[config.mk]
export PLATFORM = asap7
export DESIGN_NAME = facache_ctrl
export DESIGN_NICKNAME = d
export VERILOG_FILES = /design/src/rtl/facache_ctrl_pkg.sv /design/src/rtl/facache_ctrl_arb.sv /design/src/rtl/facache_ctrl.sv
export SDC_FILE = /design/constraint.sdc
export NUM_CORES = 1
export LEC_CHECK = 0
export BUFFER_PORTS_ARGS = -buffer_cell BUFx2_ASAP7_75t_R
export CAP_MARGIN = 20
export CORE_MARGIN = 1
export CORE_UTILIZATION = 47
export CORNER = TC
export DETAILED_ROUTE_END_ITERATION = 10
export GPL_ROUTABILITY_DRIVEN = 0
export PLACE_DENSITY = 0.89
export SLEW_MARGIN = 0
export SYNTH_ARGS = -nofsm -noshare
export SYNTH_HDL_FRONTEND = slang
export SYNTH_SLANG_ARGS = --single-unit
[constraint.sdc]
# times in ps, capacitances in fF
create_clock -name clk -period 309 [get_ports clk]
set_input_delay 46.35 -clock clk [delete_from_list [all_inputs] [get_ports clk]]
set_output_delay 46.35 -clock clk [all_outputs]
set_load 10 [all_outputs]
[src/rtl/facache_ctrl_pkg.sv]
// facache_ctrl_pkg: shared state encoding, port ids and counter helpers for the cache controller
package facache_ctrl_pkg;
  typedef enum logic [2:0] {
    S_IDLE    = 3'd0,
    S_ISSUE   = 3'd1,
    S_CHECK   = 3'd2,
    S_MEMREQ  = 3'd3,
    S_MEMWAIT = 3'd4,
    S_FILL    = 3'd5
  } state_t;
  localparam logic P0 = 1'b0;
  localparam logic P1 = 1'b1;
  localparam logic [15:0] CNT_MAX = 16'hFFFF;
  function automatic logic [15:0] sat_inc(input logic [15:0] v);
    return v == CNT_MAX ? v : v + 16'd1;
  endfunction
endpackage

[src/rtl/facache_ctrl_arb.sv]
// rr_arb2: two-requester round-robin arbiter; port 0 wins the first contested grant after reset
module rr_arb2 (
  input  logic       clk,
  input  logic       rst_n,
  input  logic [1:0] req,
  input  logic       advance,
  output logic [1:0] grant
);
  logic r_last;
  always_comb grant = req == 2'b11 ? (r_last ? 2'b01 : 2'b10) : req;
  always_ff @(posedge clk or negedge rst_n)
    if (!rst_n) r_last <= 1'b1;
    else if (advance && |grant) r_last <= grant[1];
endmodule

[src/rtl/facache_ctrl.sv]
// facache_ctrl: serialises two read ports onto the LRU cache, filling misses from backing memory
module facache_ctrl
  import facache_ctrl_pkg::*;
#(
  parameter int DEBUG = 0,
  parameter int W     = 16
) (
  input  logic         clk,
  input  logic         rst_n,
  input  logic         req0_valid,
  input  logic [W-1:0] req0_adr,
  output logic         req0_ready,
  output logic         resp0_valid,
  output logic [W-1:0] resp0_data,
  input  logic         req1_valid,
  input  logic [W-1:0] req1_adr,
  output logic         req1_ready,
  output logic         resp1_valid,
  output logic [W-1:0] resp1_data,
  output logic [W-1:0] c_adr,
  output logic         c_readEnable,
  output logic [W-1:0] c_insert_adr,
  output logic [W-1:0] c_data_in,
  output logic         c_valid_in,
  input  logic [W-1:0] c_data_out,
  input  logic         c_valid_out,
  output logic         mem_req_valid,
  output logic [W-1:0] mem_req_adr,
  input  logic         mem_req_ready,
  input  logic         mem_resp_valid,
  input  logic [W-1:0] mem_resp_data,
  output logic [15:0]  hit_count,
  output logic [15:0]  miss_count
);
  state_t       r_state;
  logic         r_id, r_resp0_valid, r_resp1_valid;
  logic [W-1:0] r_adr, r_data, r_resp0_data, r_resp1_data;
  logic [15:0]  r_hit_cnt, r_miss_cnt;
  logic [1:0]   w_grant;
  logic         w_idle, w_hit, w_resp;
  logic [W-1:0] w_rdata;

  rr_arb2 u_arb (
    .clk    (clk),
    .rst_n  (rst_n),
    .req    ({req1_valid, req0_valid}),
    .advance(w_idle),
    .grant  (w_grant)
  );

  always_comb begin
    w_idle  = r_state == S_IDLE;
    w_hit   = r_state == S_CHECK && c_valid_out;
    w_resp  = w_hit || r_state == S_FILL;
    w_rdata = w_hit ? c_data_out : r_data;
  end

  assign req0_ready    = w_idle && w_grant[0];
  assign req1_ready    = w_idle && w_grant[1];
  assign resp0_valid   = r_resp0_valid;
  assign resp0_data    = r_resp0_data;
  assign resp1_valid   = r_resp1_valid;
  assign resp1_data    = r_resp1_data;
  assign c_adr         = r_adr;
  assign c_readEnable  = r_state == S_ISSUE;
  assign c_insert_adr  = r_adr;
  assign c_data_in     = r_data;
  assign c_valid_in    = r_state == S_FILL;
  assign mem_req_valid = r_state == S_MEMREQ;
  assign mem_req_adr   = r_adr;
  assign hit_count     = r_hit_cnt;
  assign miss_count    = r_miss_cnt;

  // cache/memory handshakes are only sampled in their own state, so stale or late strobes are dropped
  always_ff @(posedge clk or negedge rst_n) begin
    if (!rst_n) begin
      r_state       <= S_IDLE;
      r_id          <= P0;
      r_adr         <= '0;
      r_data        <= '0;
      r_resp0_valid <= 1'b0;
      r_resp1_valid <= 1'b0;
      r_resp0_data  <= '0;
      r_resp1_data  <= '0;
      r_hit_cnt     <= '0;
      r_miss_cnt    <= '0;
    end else begin
      r_resp0_valid <= w_resp && r_id == P0;
      r_resp1_valid <= w_resp && r_id == P1;
      if (w_resp && r_id == P0) r_resp0_data <= w_rdata;
      if (w_resp && r_id == P1) r_resp1_data <= w_rdata;
      case (r_state)
        S_IDLE: if (|w_grant) begin
          r_adr   <= w_grant[1] ? req1_adr : req0_adr;
          r_id    <= w_grant[1] ? P1 : P0;
          r_state <= S_ISSUE;
        end
        S_ISSUE: r_state <= S_CHECK;
        S_CHECK: begin
          r_state <= c_valid_out ? S_IDLE : S_MEMREQ;
          if (c_valid_out) r_hit_cnt <= sat_inc(r_hit_cnt);
        end
        S_MEMREQ: if (mem_req_ready) r_state <= S_MEMWAIT;
        S_MEMWAIT: if (mem_resp_valid) begin
          r_data  <= mem_resp_data;
          r_state <= S_FILL;
        end
        S_FILL: begin
          r_miss_cnt <= sat_inc(r_miss_cnt);
          r_state    <= S_IDLE;
        end
        default: r_state <= S_IDLE;
      endcase
    end
  end

  if (DEBUG != 0) begin : g_debug
  end
endmodule

==> metrics.yaml, run 1 <==
sta:
  period_share: 0.9724
  finalHoldViolCount: 0
  slew_headroom: 0.4063
  worst_pin_slew_ps: 190.0
  post-route-min-period_ps: 300.5
  fin_skew_ps: 4.706
  layout_setup_ws_ps: 8.527
  maxSlewViolCount: 0
  fin_hold_ws_ps: 8.136
  max_freq_ghz: 3.328
  finalSetupViolations: 0
finish:
  syn_to_final_growth_pct: 30.80
  final_common_cell: "BUFx2"
  antenna-diode-count: 0
  nNetsFinal: 957
  mostFrequentLayoutCells: "219 x BUFx2, 125 x INVx1, 103 x DFFASRHQNx1, 103 x TIEHIx1, 51 x NAND2x1"
  drive_gt1_frac: 0.4191
  postLayoutCoreUtil: 0.6272
setup_path:
  critPathArrivalTime_ps: 350
  cp-end-kind: "flip-flop"
  start_kind: "flip-flop"
  cp.required_ps: 359
  cp_max_fo: 33
  path_class: "reg -> reg"
  r2r-start: "r_state[0]$_DFFE_PN0P_"
  crit_start: "r_state[0]$_DFFE_PN0P_"
placed_design:
  io_buffers: 205
  hpwlAfterDp_um: 1302
  pre_cts_ws_ps: 19.13
pwr:
  sw_frac_of_total: 0.5439
  power_per_cell_area_nw_per_um2: 26150
  leakage_nw: 73.61
  p_total_mw: 2.675
  seq_power_share: 0.269
  peakVddDrop_mv: 7.301
  switchingPower_mw: 1.455
  pwr-share-comb: 0.653
  p_int_mw: 1.220
  p_clk_frac: 0.077
global_routing:
  grt_overflow: 0
  grt_pass1_vias: 5605
  grt_max_degree: 39
  grt_use_total: 0.09067
  grt_pass1_wl_um: 2638
clock_tree:
  cts_inserted_buffers: 9
  htreeDepth: 3
  cts_tree: "built"
  cts_sinks: 103
  clkTransAtPathRegs_ps: 28
  insertion_delay_ps: 66
  cts_max_path_buffers: 2
  cts_root_buffer: "BUFx4"
logic_synthesis:
  async_flop_share: 1.000
  syn_avg_cell_area_um2: 0.1358
  synth_flop_cell: "DFFASRHQNx1"
  synth_seq_area_share: 0.4993
  synthDistinctLibCells: 25
  syn_inst: 576
  netlist_area_um2: 78.21
  synth_seq_cells: 103
  yosys_warnings: 1
die:
  ioPinCount: 206
  rows: 47
  initial_utilization: 0.4795
  dieHeight_um: 14.90
  core-area_um2: 163.1
  die_w_um: 14.90
  die-area_um2: 222.0
route:
  drc_errors: 0
  finalWirelength_um: 1664
  num_vias: 5835
  drt_iter0_drc: 107
  firstDrtPassIters: 4
  postRouteAntennaNets: 0
  vias_per_cell: 5.930
  route.detailed.wl_per_inst_um: 1.691
job:
  drv_cap: 0
status:
  outcome: "complete, no violations"
worst_hold_path:
  worstHoldPathType: "in -> async"
routing by layer:
| metal | wire [um] | global-route usage | up-vias |
|---|---|---|---|
| M2 | 571 | 0.1940 | 3001 |
| M3 | 764 | 0.1691 | 428 |
| M4 | 203 | 0.03631 | 135 |
| M5 | 124 | 0.05008 | 0 |
| M7 | 0 | 0 | - |
| M1 | - | - | 2271 |
| M6 | 0 | 0 | 0 |
sequential cells by signal (all words and copies together) (netlist names):
signal        cells
miss_count       16
resp0_valid       1
hit_count        16
c_data_in        16
c_adr            16
r_state           3
resp0_data       16
resp1_valid       1
u_arb.r_last      1
resp1_data       16
r_id              1
Yosys cell counts (14+ instances only):
master,number,area (um^2)
OR4x1,15,1.531
BUFx2,48,3.499
AOI21x1,21,2.449
DFFASRHQNx1,103,39.05
NAND2x1,51,4.461
XNOR2x2,22,3.528
NOR2x1,30,2.624
OA21x2,38,3.878
OA211x2,17,1.983
AND2x2,22,1.925
AO21x1,41,3.587
OR3x1,14,1.225
INVx1,126,5.511
path summary, 6_finish.rpt:
| path | end | slack (ps) | cells past startpoint |
|---|---|---|---|
| worst max-delay path | resp1_data[9]$_DFFE_PN0P_ | 9 | 7 |
| worst min-delay path | hit_count[2]$_DFFE_PN0P_ | 8 | 2 |
| worst max register to register | resp1_data[9]$_DFFE_PN0P_ | 9 | 7 |
| worst min register to register | c_adr[10]$_DFFE_PN0P_ | 56 | 1 |
| max in group asynchronous | miss_count[8]$_DFFE_PN0P_ | 209 | 3 |
| min in group clk | c_data_in[9]$_DFFE_PN0P_ | 14 | 3 |
area by class of cell:
type	count	area, um^2
Clock buffer	12	1.341
Clock inverter	3	0.2187
Fill cell	893	60.80
Inverter	126	5.526
Multi-Input combinational cell	290	29.38
Sequential cell	103	39.05
Tap cell	94	2.741
Tie cell	103	4.505
Timing Repair Buffer	253	19.54
power groups by stage:
stage               Combinational (mW)  Clock [mW]  Sequential, mW
CTS                               1.75       0.209           0.721
floorplan                         1.45           0           0.724
detailed placement                1.72           0           0.734
global placement                  1.71           0           0.733
finish                            1.75       0.207           0.721
global route                      1.80       0.221           0.732
critical path, cell delays in order, from the launching register on:
cell	delay, ps
DFFASRHQNx1	64
BUFx3	24
INVx1	13
OR4x1	59
AO21x1	34
BUFx6f	28
NAND2x1	22
OA21x2	24
kinds of logic (layout without fill, tap and decap cells):
family | Yosys count | after routing | synth area share
compound gates | 123 | 123 | 0.1611
xor+xnor | 22 | 22 | 0.04512
buf+inv | 182 | 394 | 0.1249
flops | 103 | 103 | 0.4993
other cells | 1 | 103 | 0.0005593
simple gates | 145 | 145 | 0.1691
repair_timing:
item | 4_1_cts | 5_1_grt
pin swaps | 1 | 1
hold buffers | 18 | 0
setup buffers | 3 | 4
setup endpoints to repair | 3 | 4
gates cloned | 0 | 0
resized for setup | 8 | 4
endpoints found under the hold margin | 51 | 0
through the flow:
step / area, um^2 / instances / TNS [ps]
final: 102.3 / 984 / 0
after global routing: 102.3 / 984 / -1.068
after CTS: 101.8 / 980 / 0
after detailed placement: 98.50 / 945 / 0
after global placement: 98.50 / 945 / 0
after floorplan: 82.67 / 678 / 0
Power figures use the tool's default switching activity.
==> inputs of run 2 (changes only) <==
Settings changed: CORE_ASPECT_RATIO set to 0.8.
==> run 2 against run 1 <==
  * Cell count decreased by 0.71%
  * Clock skew rose by 0.62 ps
  * Routed wire length is 6.2% higher
  * First-iteration DRC count up 46%
  * Worst setup slack worse by 3.1 ps
  * Sequential power barely moved
  * Core utilization up 0.26 points
  * Non-clock buffer count grew 2
  * Critical path type is now reg -> out
  * Highest routed layer unchanged
==> metrics.yaml, run 2 (synthesized netlist as in run 1, its figures left out) <==
global_routing:
  grt_overflow: 0  # unchanged
  grt_use_total: 0.09557  # +0.004905
  grt_max_degree: 47  # +21%
  grt_pass1_wl_um: 2706  # +2.6%
  grt_pass1_vias: 5696  # +1.6%
finish:
  final_common_cell: "BUFx2"
  antenna-diode-count: 0  # unchanged
  syn_to_final_growth_pct: 31.17
  mostFrequentLayoutCells: "219 x BUFx2, 126 x INVx1, 103 x DFFASRHQNx1, 103 x TIEHIx1, 51 x NAND2x1"
  nNetsFinal: 959  # +0.21%
  drive_gt1_frac: 0.4199  # +0.0008317
  design_area_um2: 102.6  # +0.29%
  multi_input_area_um2: 29.38  # unchanged
  seqCellArea_um2: 39.05  # unchanged
  fill_cells: 867  # -2.9%
die:
  die-area_um2: 222.3  # +0.15%
  core-area_um2: 162.9  # -0.13%
  ioPinCount: 206  # unchanged
  dieHeight_um: 13.54  # -9.1%
  initial_utilization: 0.4801  # +0.0006006
  die_w_um: 16.42  # +10%
  rows: 42  # -11%
setup_path:
  cpPeakStageDelay_ps: 75  # +11 ps
  start_kind: "flip-flop"
  critical_path.cell_chain: "BUFx3, AND3x2, OA211x2, BUFx6f"
  critPathArrivalTime_ps: 257  # -93 ps
  crit_buf_inv: 2  # -1
  r2r_cells: 7  # unchanged
  path_class: "reg -> out"
  cp-end-kind: "primary output"
  cp_max_fo: 4  # -88%
  cp_top_family: "flip-flops"
  ff2ff_setup_slack_ps: 10  # +2 ps
  crit_slowest_cell: "DFFASRHQNx1"
  r2r-end: "resp1_data[5]$_DFFE_PN0P_"
  r2r-start: "r_state[2]$_DFFE_PN0P_"
  cp.required_ps: 263  # -96 ps
sta:
  grt_setup_unrepaired: "yes"
  slew_headroom: 0.4605  # +0.05412
  post-route-min-period_ps: 303.5  # +3.075 ps
  fin_skew_ps: 5.327  # +0.6217 ps
  maxSlewViolCount: 0  # unchanged
  worst_pin_slew_ps: 172.7  # -17.32 ps
  tns_ps: 0  # unchanged
  period_share: 0.9824  # +0.009953
  finalSetupViolations: 0  # unchanged
  fin_hold_ws_ps: 1.718  # -6.418 ps
  max_freq_ghz: 3.294  # -1.0%
  finalHoldViolCount: 0  # unchanged
route:
  drc_errors: 0  # unchanged
  finalWirelength_um: 1767  # +6.2%
  vias_per_cell: 6.217  # +4.8%
  num_vias: 6074  # +4.1%
  firstDrtPassIters: 4  # unchanged
  postRouteAntennaNets: 0  # unchanged
  drt_iter0_drc: 156  # +46%
  route.detailed.wl_per_inst_um: 1.809  # +7.0%
clock_tree:
  cts_inserted_buffers: 9  # unchanged
  clkTransAtPathRegs_ps: 33  # +5 ps
  insertion_delay_ps: 69  # +3 ps
  cts_sinks: 103  # unchanged
  cts_root_buffer: "BUFx4"
  cts_max_path_buffers: 2  # unchanged
  htreeDepth: 3  # unchanged
  cts_tree: "built"
job:
  drv_cap: 0  # unchanged
placed_design:
  hpwlAfterDp_um: 1406  # +8.0%
  placed_area_um2: 98.27  # -0.24%
  io_buffers: 205  # unchanged
pwr:
  leakage_nw: 73.49  # -0.17%
  power_per_cell_area_nw_per_um2: 26380  # +0.88%
  peakVddDrop_mv: 13.13  # +80%
worst_hold_path:
  worstHoldPathType: "in -> async"
status:
  outcome: "complete, no violations"
==> run 2: changes by cell type in the layout (fill, tap and decap cells not counted), sizes merged <==
cell / change
CKINVDC: +2
INV: +2
BUF: -1
==> run 2: how the worst max path moves through the flow <==
| stage | start | endpoint | slack (ps) | depth (start not counted) |
|---|---|---|---|---|
| floorplan | miss_count[1]$_DFFE_PN0P_ | miss_count[15]$_DFFE_PN0P_ | 6 | 5 |
| global placement | r_state[2]$_DFFE_PN0P_ | resp1_data[0]$_DFFE_PN0P_ | 21 | 6 |
| detailed placement | r_state[2]$_DFFE_PN0P_ | resp1_data[10]$_DFFE_PN0P_ | 16 | 6 |
| CTS | r_state[2]$_DFFE_PN0P_ | req0_ready | -3 | 4 |
| global route | r_state[2]$_DFFE_PN0P_ | req0_ready | -2 | 4 |
| finish | r_state[2]$_DFFE_PN0P_ | req0_ready | 5 | 4 |
==> run 2: power by group <==
group	internal (mW)	switching (mW)
Clock	0.0689	0.148
Combinational	0.540	1.23
Sequential	0.602	0.120
==> run 2: layout make-up <==
| cell class | instances | area share |
|---|---|---|
| Inverter | 126 | 0.05372 |
| Clock inverter | 7 | 0.01165 |
| Multi-Input combinational cell | 290 | 0.2864 |
| Clock buffer | 9 | 0.008954 |
| Timing Repair Buffer | 255 | 0.1909 |
| Tie cell | 103 | 0.04392 |
| Tap cell | 84 | 0.02388 |
| Sequential cell | 103 | 0.3806 |
==> run 2: stage by stage <==
stage	setup slack (ps)	cells	utilization	power, mW
floorplan	6.162	678	-	2.173
global placement	21.50	935	0.6033	2.461
detailed placement	15.87	935	0.6033	2.480
CTS	-2.736	972	0.6271	2.704
global route	-1.858	977	0.6298	2.781
finish	5.451	977	0.6298	2.706
==> run 2: what timing repair did <==
item	in CTS	in global routing
hold buffers	18	0
endpoints found under the hold margin	34	0
endpoints found under the setup margin	3	15
setup buffers	3	5
gates resized for setup	9	0
pin swaps	1	1
==> run 2: routing by layer <==
layer  up-vias  wire length (um)  GRT usage
M4         174               188    0.03334
M7           -                 0          0
M2        3152               591     0.2045
M6           0                 0          0
M1        2276                 -          -
M3         472               813     0.1816
M5           0               173    0.05524
==> inputs of run 3 (changes only) <==
Settings changed: PLACE_DENSITY 0.89 to unset, PLACE_DENSITY_LB_ADDON set to 0.1.
==> run 3 against run 2 <==
  * The flow now finishes with violations (negative setup slack)
  * Worst setup slack worse by 6.0 ps
  * Largest cell class unchanged
  * Sequential cell count stayed put
  * Routed wire length is 4.7% lower
  * Largest power group unchanged
  * Sequential share of layout area is 0.18 points lower
  * Final area is 0.47% higher
==> metrics.yaml, run 3 (synthesized netlist as in run 1, its figures left out) <==
die:
  core-area_um2: 162.9  # unchanged
  die_w_um: 16.42  # unchanged
  dieHeight_um: 13.54  # unchanged
  initial_utilization: 0.4801  # unchanged
  die-area_um2: 222.3  # unchanged
  ioPinCount: 206  # unchanged
  rows: 42  # unchanged
clock_tree:
  cts_inserted_buffers: 9  # unchanged
  cts_sinks: 103  # unchanged
  cts_tree: "built"
  clkTransAtPathRegs_ps: 33  # about the same
  insertion_delay_ps: 67  # about the same
  cts_max_path_buffers: 2  # unchanged
  htreeDepth: 3  # unchanged
  cts_root_buffer: "BUFx4"
pwr:
  pwr-share-comb: 0.653  # about the same
  p_clk_frac: 0.081  # about the same
  leakage_nw: 74.24  # +1.0%
  p_int_mw: 1.230  # +1.6%
  p_total_mw: 2.711  # +0.17%
  power_per_cell_area_nw_per_um2: 26300  # -0.30%
  seq_power_share: 0.266  # about the same
  switchingPower_mw: 1.480  # -0.99%
  sw_frac_of_total: 0.5461  # -0.006374
  peakVddDrop_mv: 9.966  # -24%
global_routing:
  grt_pass1_wl_um: 2699  # -0.26%
  grt_pass1_vias: 5718  # +0.39%
  grt_max_degree: 40  # -15%
  grt_use_total: 0.09407  # -0.001506
  grt_overflow: 0  # unchanged
status:
  outcome: "finished, violations left"
  violations: "negative setup slack"
finish:
  mostFrequentLayoutCells: "218 x BUFx2, 126 x INVx1, 103 x DFFASRHQNx1, 103 x TIEHIx1, 48 x NAND2x1"
  design_area_um2: 103.1  # +0.47%
  multi_input_area_um2: 29.64  # +0.89%
  final_cells: 977  # unchanged
  antenna-diode-count: 0  # unchanged
  seqCellArea_um2: 39.05  # unchanged
  postLayoutCoreUtil: 0.6327  # +0.002954
  nNetsFinal: 959  # unchanged
  syn_to_final_growth_pct: 31.79
  fill_cells: 987  # +14%
  final_common_cell: "BUFx2"
  drive_gt1_frac: 0.4267  # +0.006719
sta:
  maxSlewViolCount: 0  # unchanged
  fin_skew_ps: 5.244  # -0.08371 ps
  worst_pin_slew_ps: 140.5  # -32.10 ps
  fin_hold_ws_ps: 10.81  # +9.088 ps
  finalHoldViolCount: 0  # unchanged
  max_freq_ghz: 3.231  # -1.9%
  layout_setup_ws_ps: -0.5237  # -5.975 ps
  finalSetupViolations: 2  # +2
  post-route-min-period_ps: 309.5  # +5.975 ps
  grt_setup_unrepaired: "yes"
  slew_headroom: 0.5608  # +0.1003
  period_share: 1.002  # +0.01934
placed_design:
  place_inst: 933  # -0.21%
  hpwlAfterDp_um: 1297  # -7.8%
  io_buffers: 205  # unchanged
  placed_area_um2: 98.09  # -0.18%
route:
  finalWirelength_um: 1684  # -4.7%
  num_vias: 5875  # -3.3%
  postRouteAntennaNets: 0  # unchanged
  drc_errors: 0  # unchanged
  firstDrtPassIters: 3  # -1
  vias_per_cell: 6.013  # -3.3%
  route.detailed.wl_per_inst_um: 1.724  # -4.7%
  drt_iter0_drc: 162  # +3.8%
setup_path:
  start_kind: "flip-flop"
  cp.required_ps: 359  # +96 ps
  path_class: "reg -> reg"
  cp-end-kind: "flip-flop"
  critPathArrivalTime_ps: 359  # +102 ps
  cp_max_fo: 7  # +3
worst_hold_path:
  worstHoldPathType: "in -> reg"
job:
  drv_cap: 0  # unchanged
## run 3: cell types whose count changed in the layout (fill, tap and decap cells not counted), sizes merged
cell,delta
INV,-1
BUF,+1
## run 3: timing repair
item,in CTS,in global routing
hold buffers,18,1
gates resized for setup,10,13
pin swaps,1,2
setup buffers,8,1
endpoints found under the hold margin,53,2
endpoints found under the setup margin,6,10
## run 3: critical path: stages, from the launching register on
cell and delay [ps]:
DFFASRHQNx1 75, BUFx3 26, INVx1 12, OR4x2 60, BUFx3 27, OR4x1 42
OR3x1 35, NAND2x1 11
## run 3: power by group through the flow
| stage | registers, mW | logic (mW) | clock network, mW |
|---|---|---|---|
| 2_1_floorplan | 0.724 | 1.45 | 0 |
| 3_3_place_gp | 0.734 | 1.72 | 0 |
| 3_5_place_dp | 0.734 | 1.73 | 0 |
| 4_1_cts | 0.720 | 1.77 | 0.225 |
| 5_1_grt | 0.732 | 1.82 | 0.237 |
| 6_report | 0.721 | 1.77 | 0.220 |
## run 3: cell type report
type                            instances  share of cell area
Multi-Input combinational cell        290              0.2876
Tie cell                              103             0.04371
Timing Repair Buffer                  255              0.1918
Inverter                              126             0.05347
Tap cell                               84             0.02377
Clock buffer                           10             0.01061
Clock inverter                          6             0.01019
Sequential cell                       103              0.3788
## run 3: metrics by stage
stage | TNS [ps] | setup slack, ps
floorplan | 0 | 6.162
global placement | 0 | 8.592
detailed placement | 0 | 2.077
CTS | 0 | 3.317
global route | -24.79 | -5.961
finish | -0.6903 | -0.5237
## run 3: worst paths after layout
path                                              to  cells past startpoint                   start  slack (ps)
max                        hit_count[15]$_DFFE_PN0P_                      7  r_state[0]$_DFFE_PN0P_        -0.5
min                        c_data_in[11]$_DFFE_PN0P_                      3       mem_resp_data[11]          11
max reg2reg                hit_count[15]$_DFFE_PN0P_                      7  r_state[0]$_DFFE_PN0P_        -0.5
min reg2reg                     c_adr[4]$_DFFE_PN0P_                      1    c_adr[4]$_DFFE_PN0P_          56
max in group asynchronous  miss_count[6]$_DFFE_PN0P_                      4                   rst_n         184
min in group asynchronous       c_adr[9]$_DFFE_PN0P_                      3                   rst_n          13
## run 3: per-layer routing
metal | routed length, um | part of all wire | global-route usage | vias up
M1 | - | - | - | 2276
M2 | 630 | 0.37 | 0.2097 | 3095
M3 | 767 | 0.46 | 0.1743 | 373
M4 | 178 | 0.11 | 0.04302 | 131
M5 | 107 | 0.064 | 0.04040 | 0
M6 | 0 | 0 | 0 | 0
M7 | 0 | 0 | 0 | -
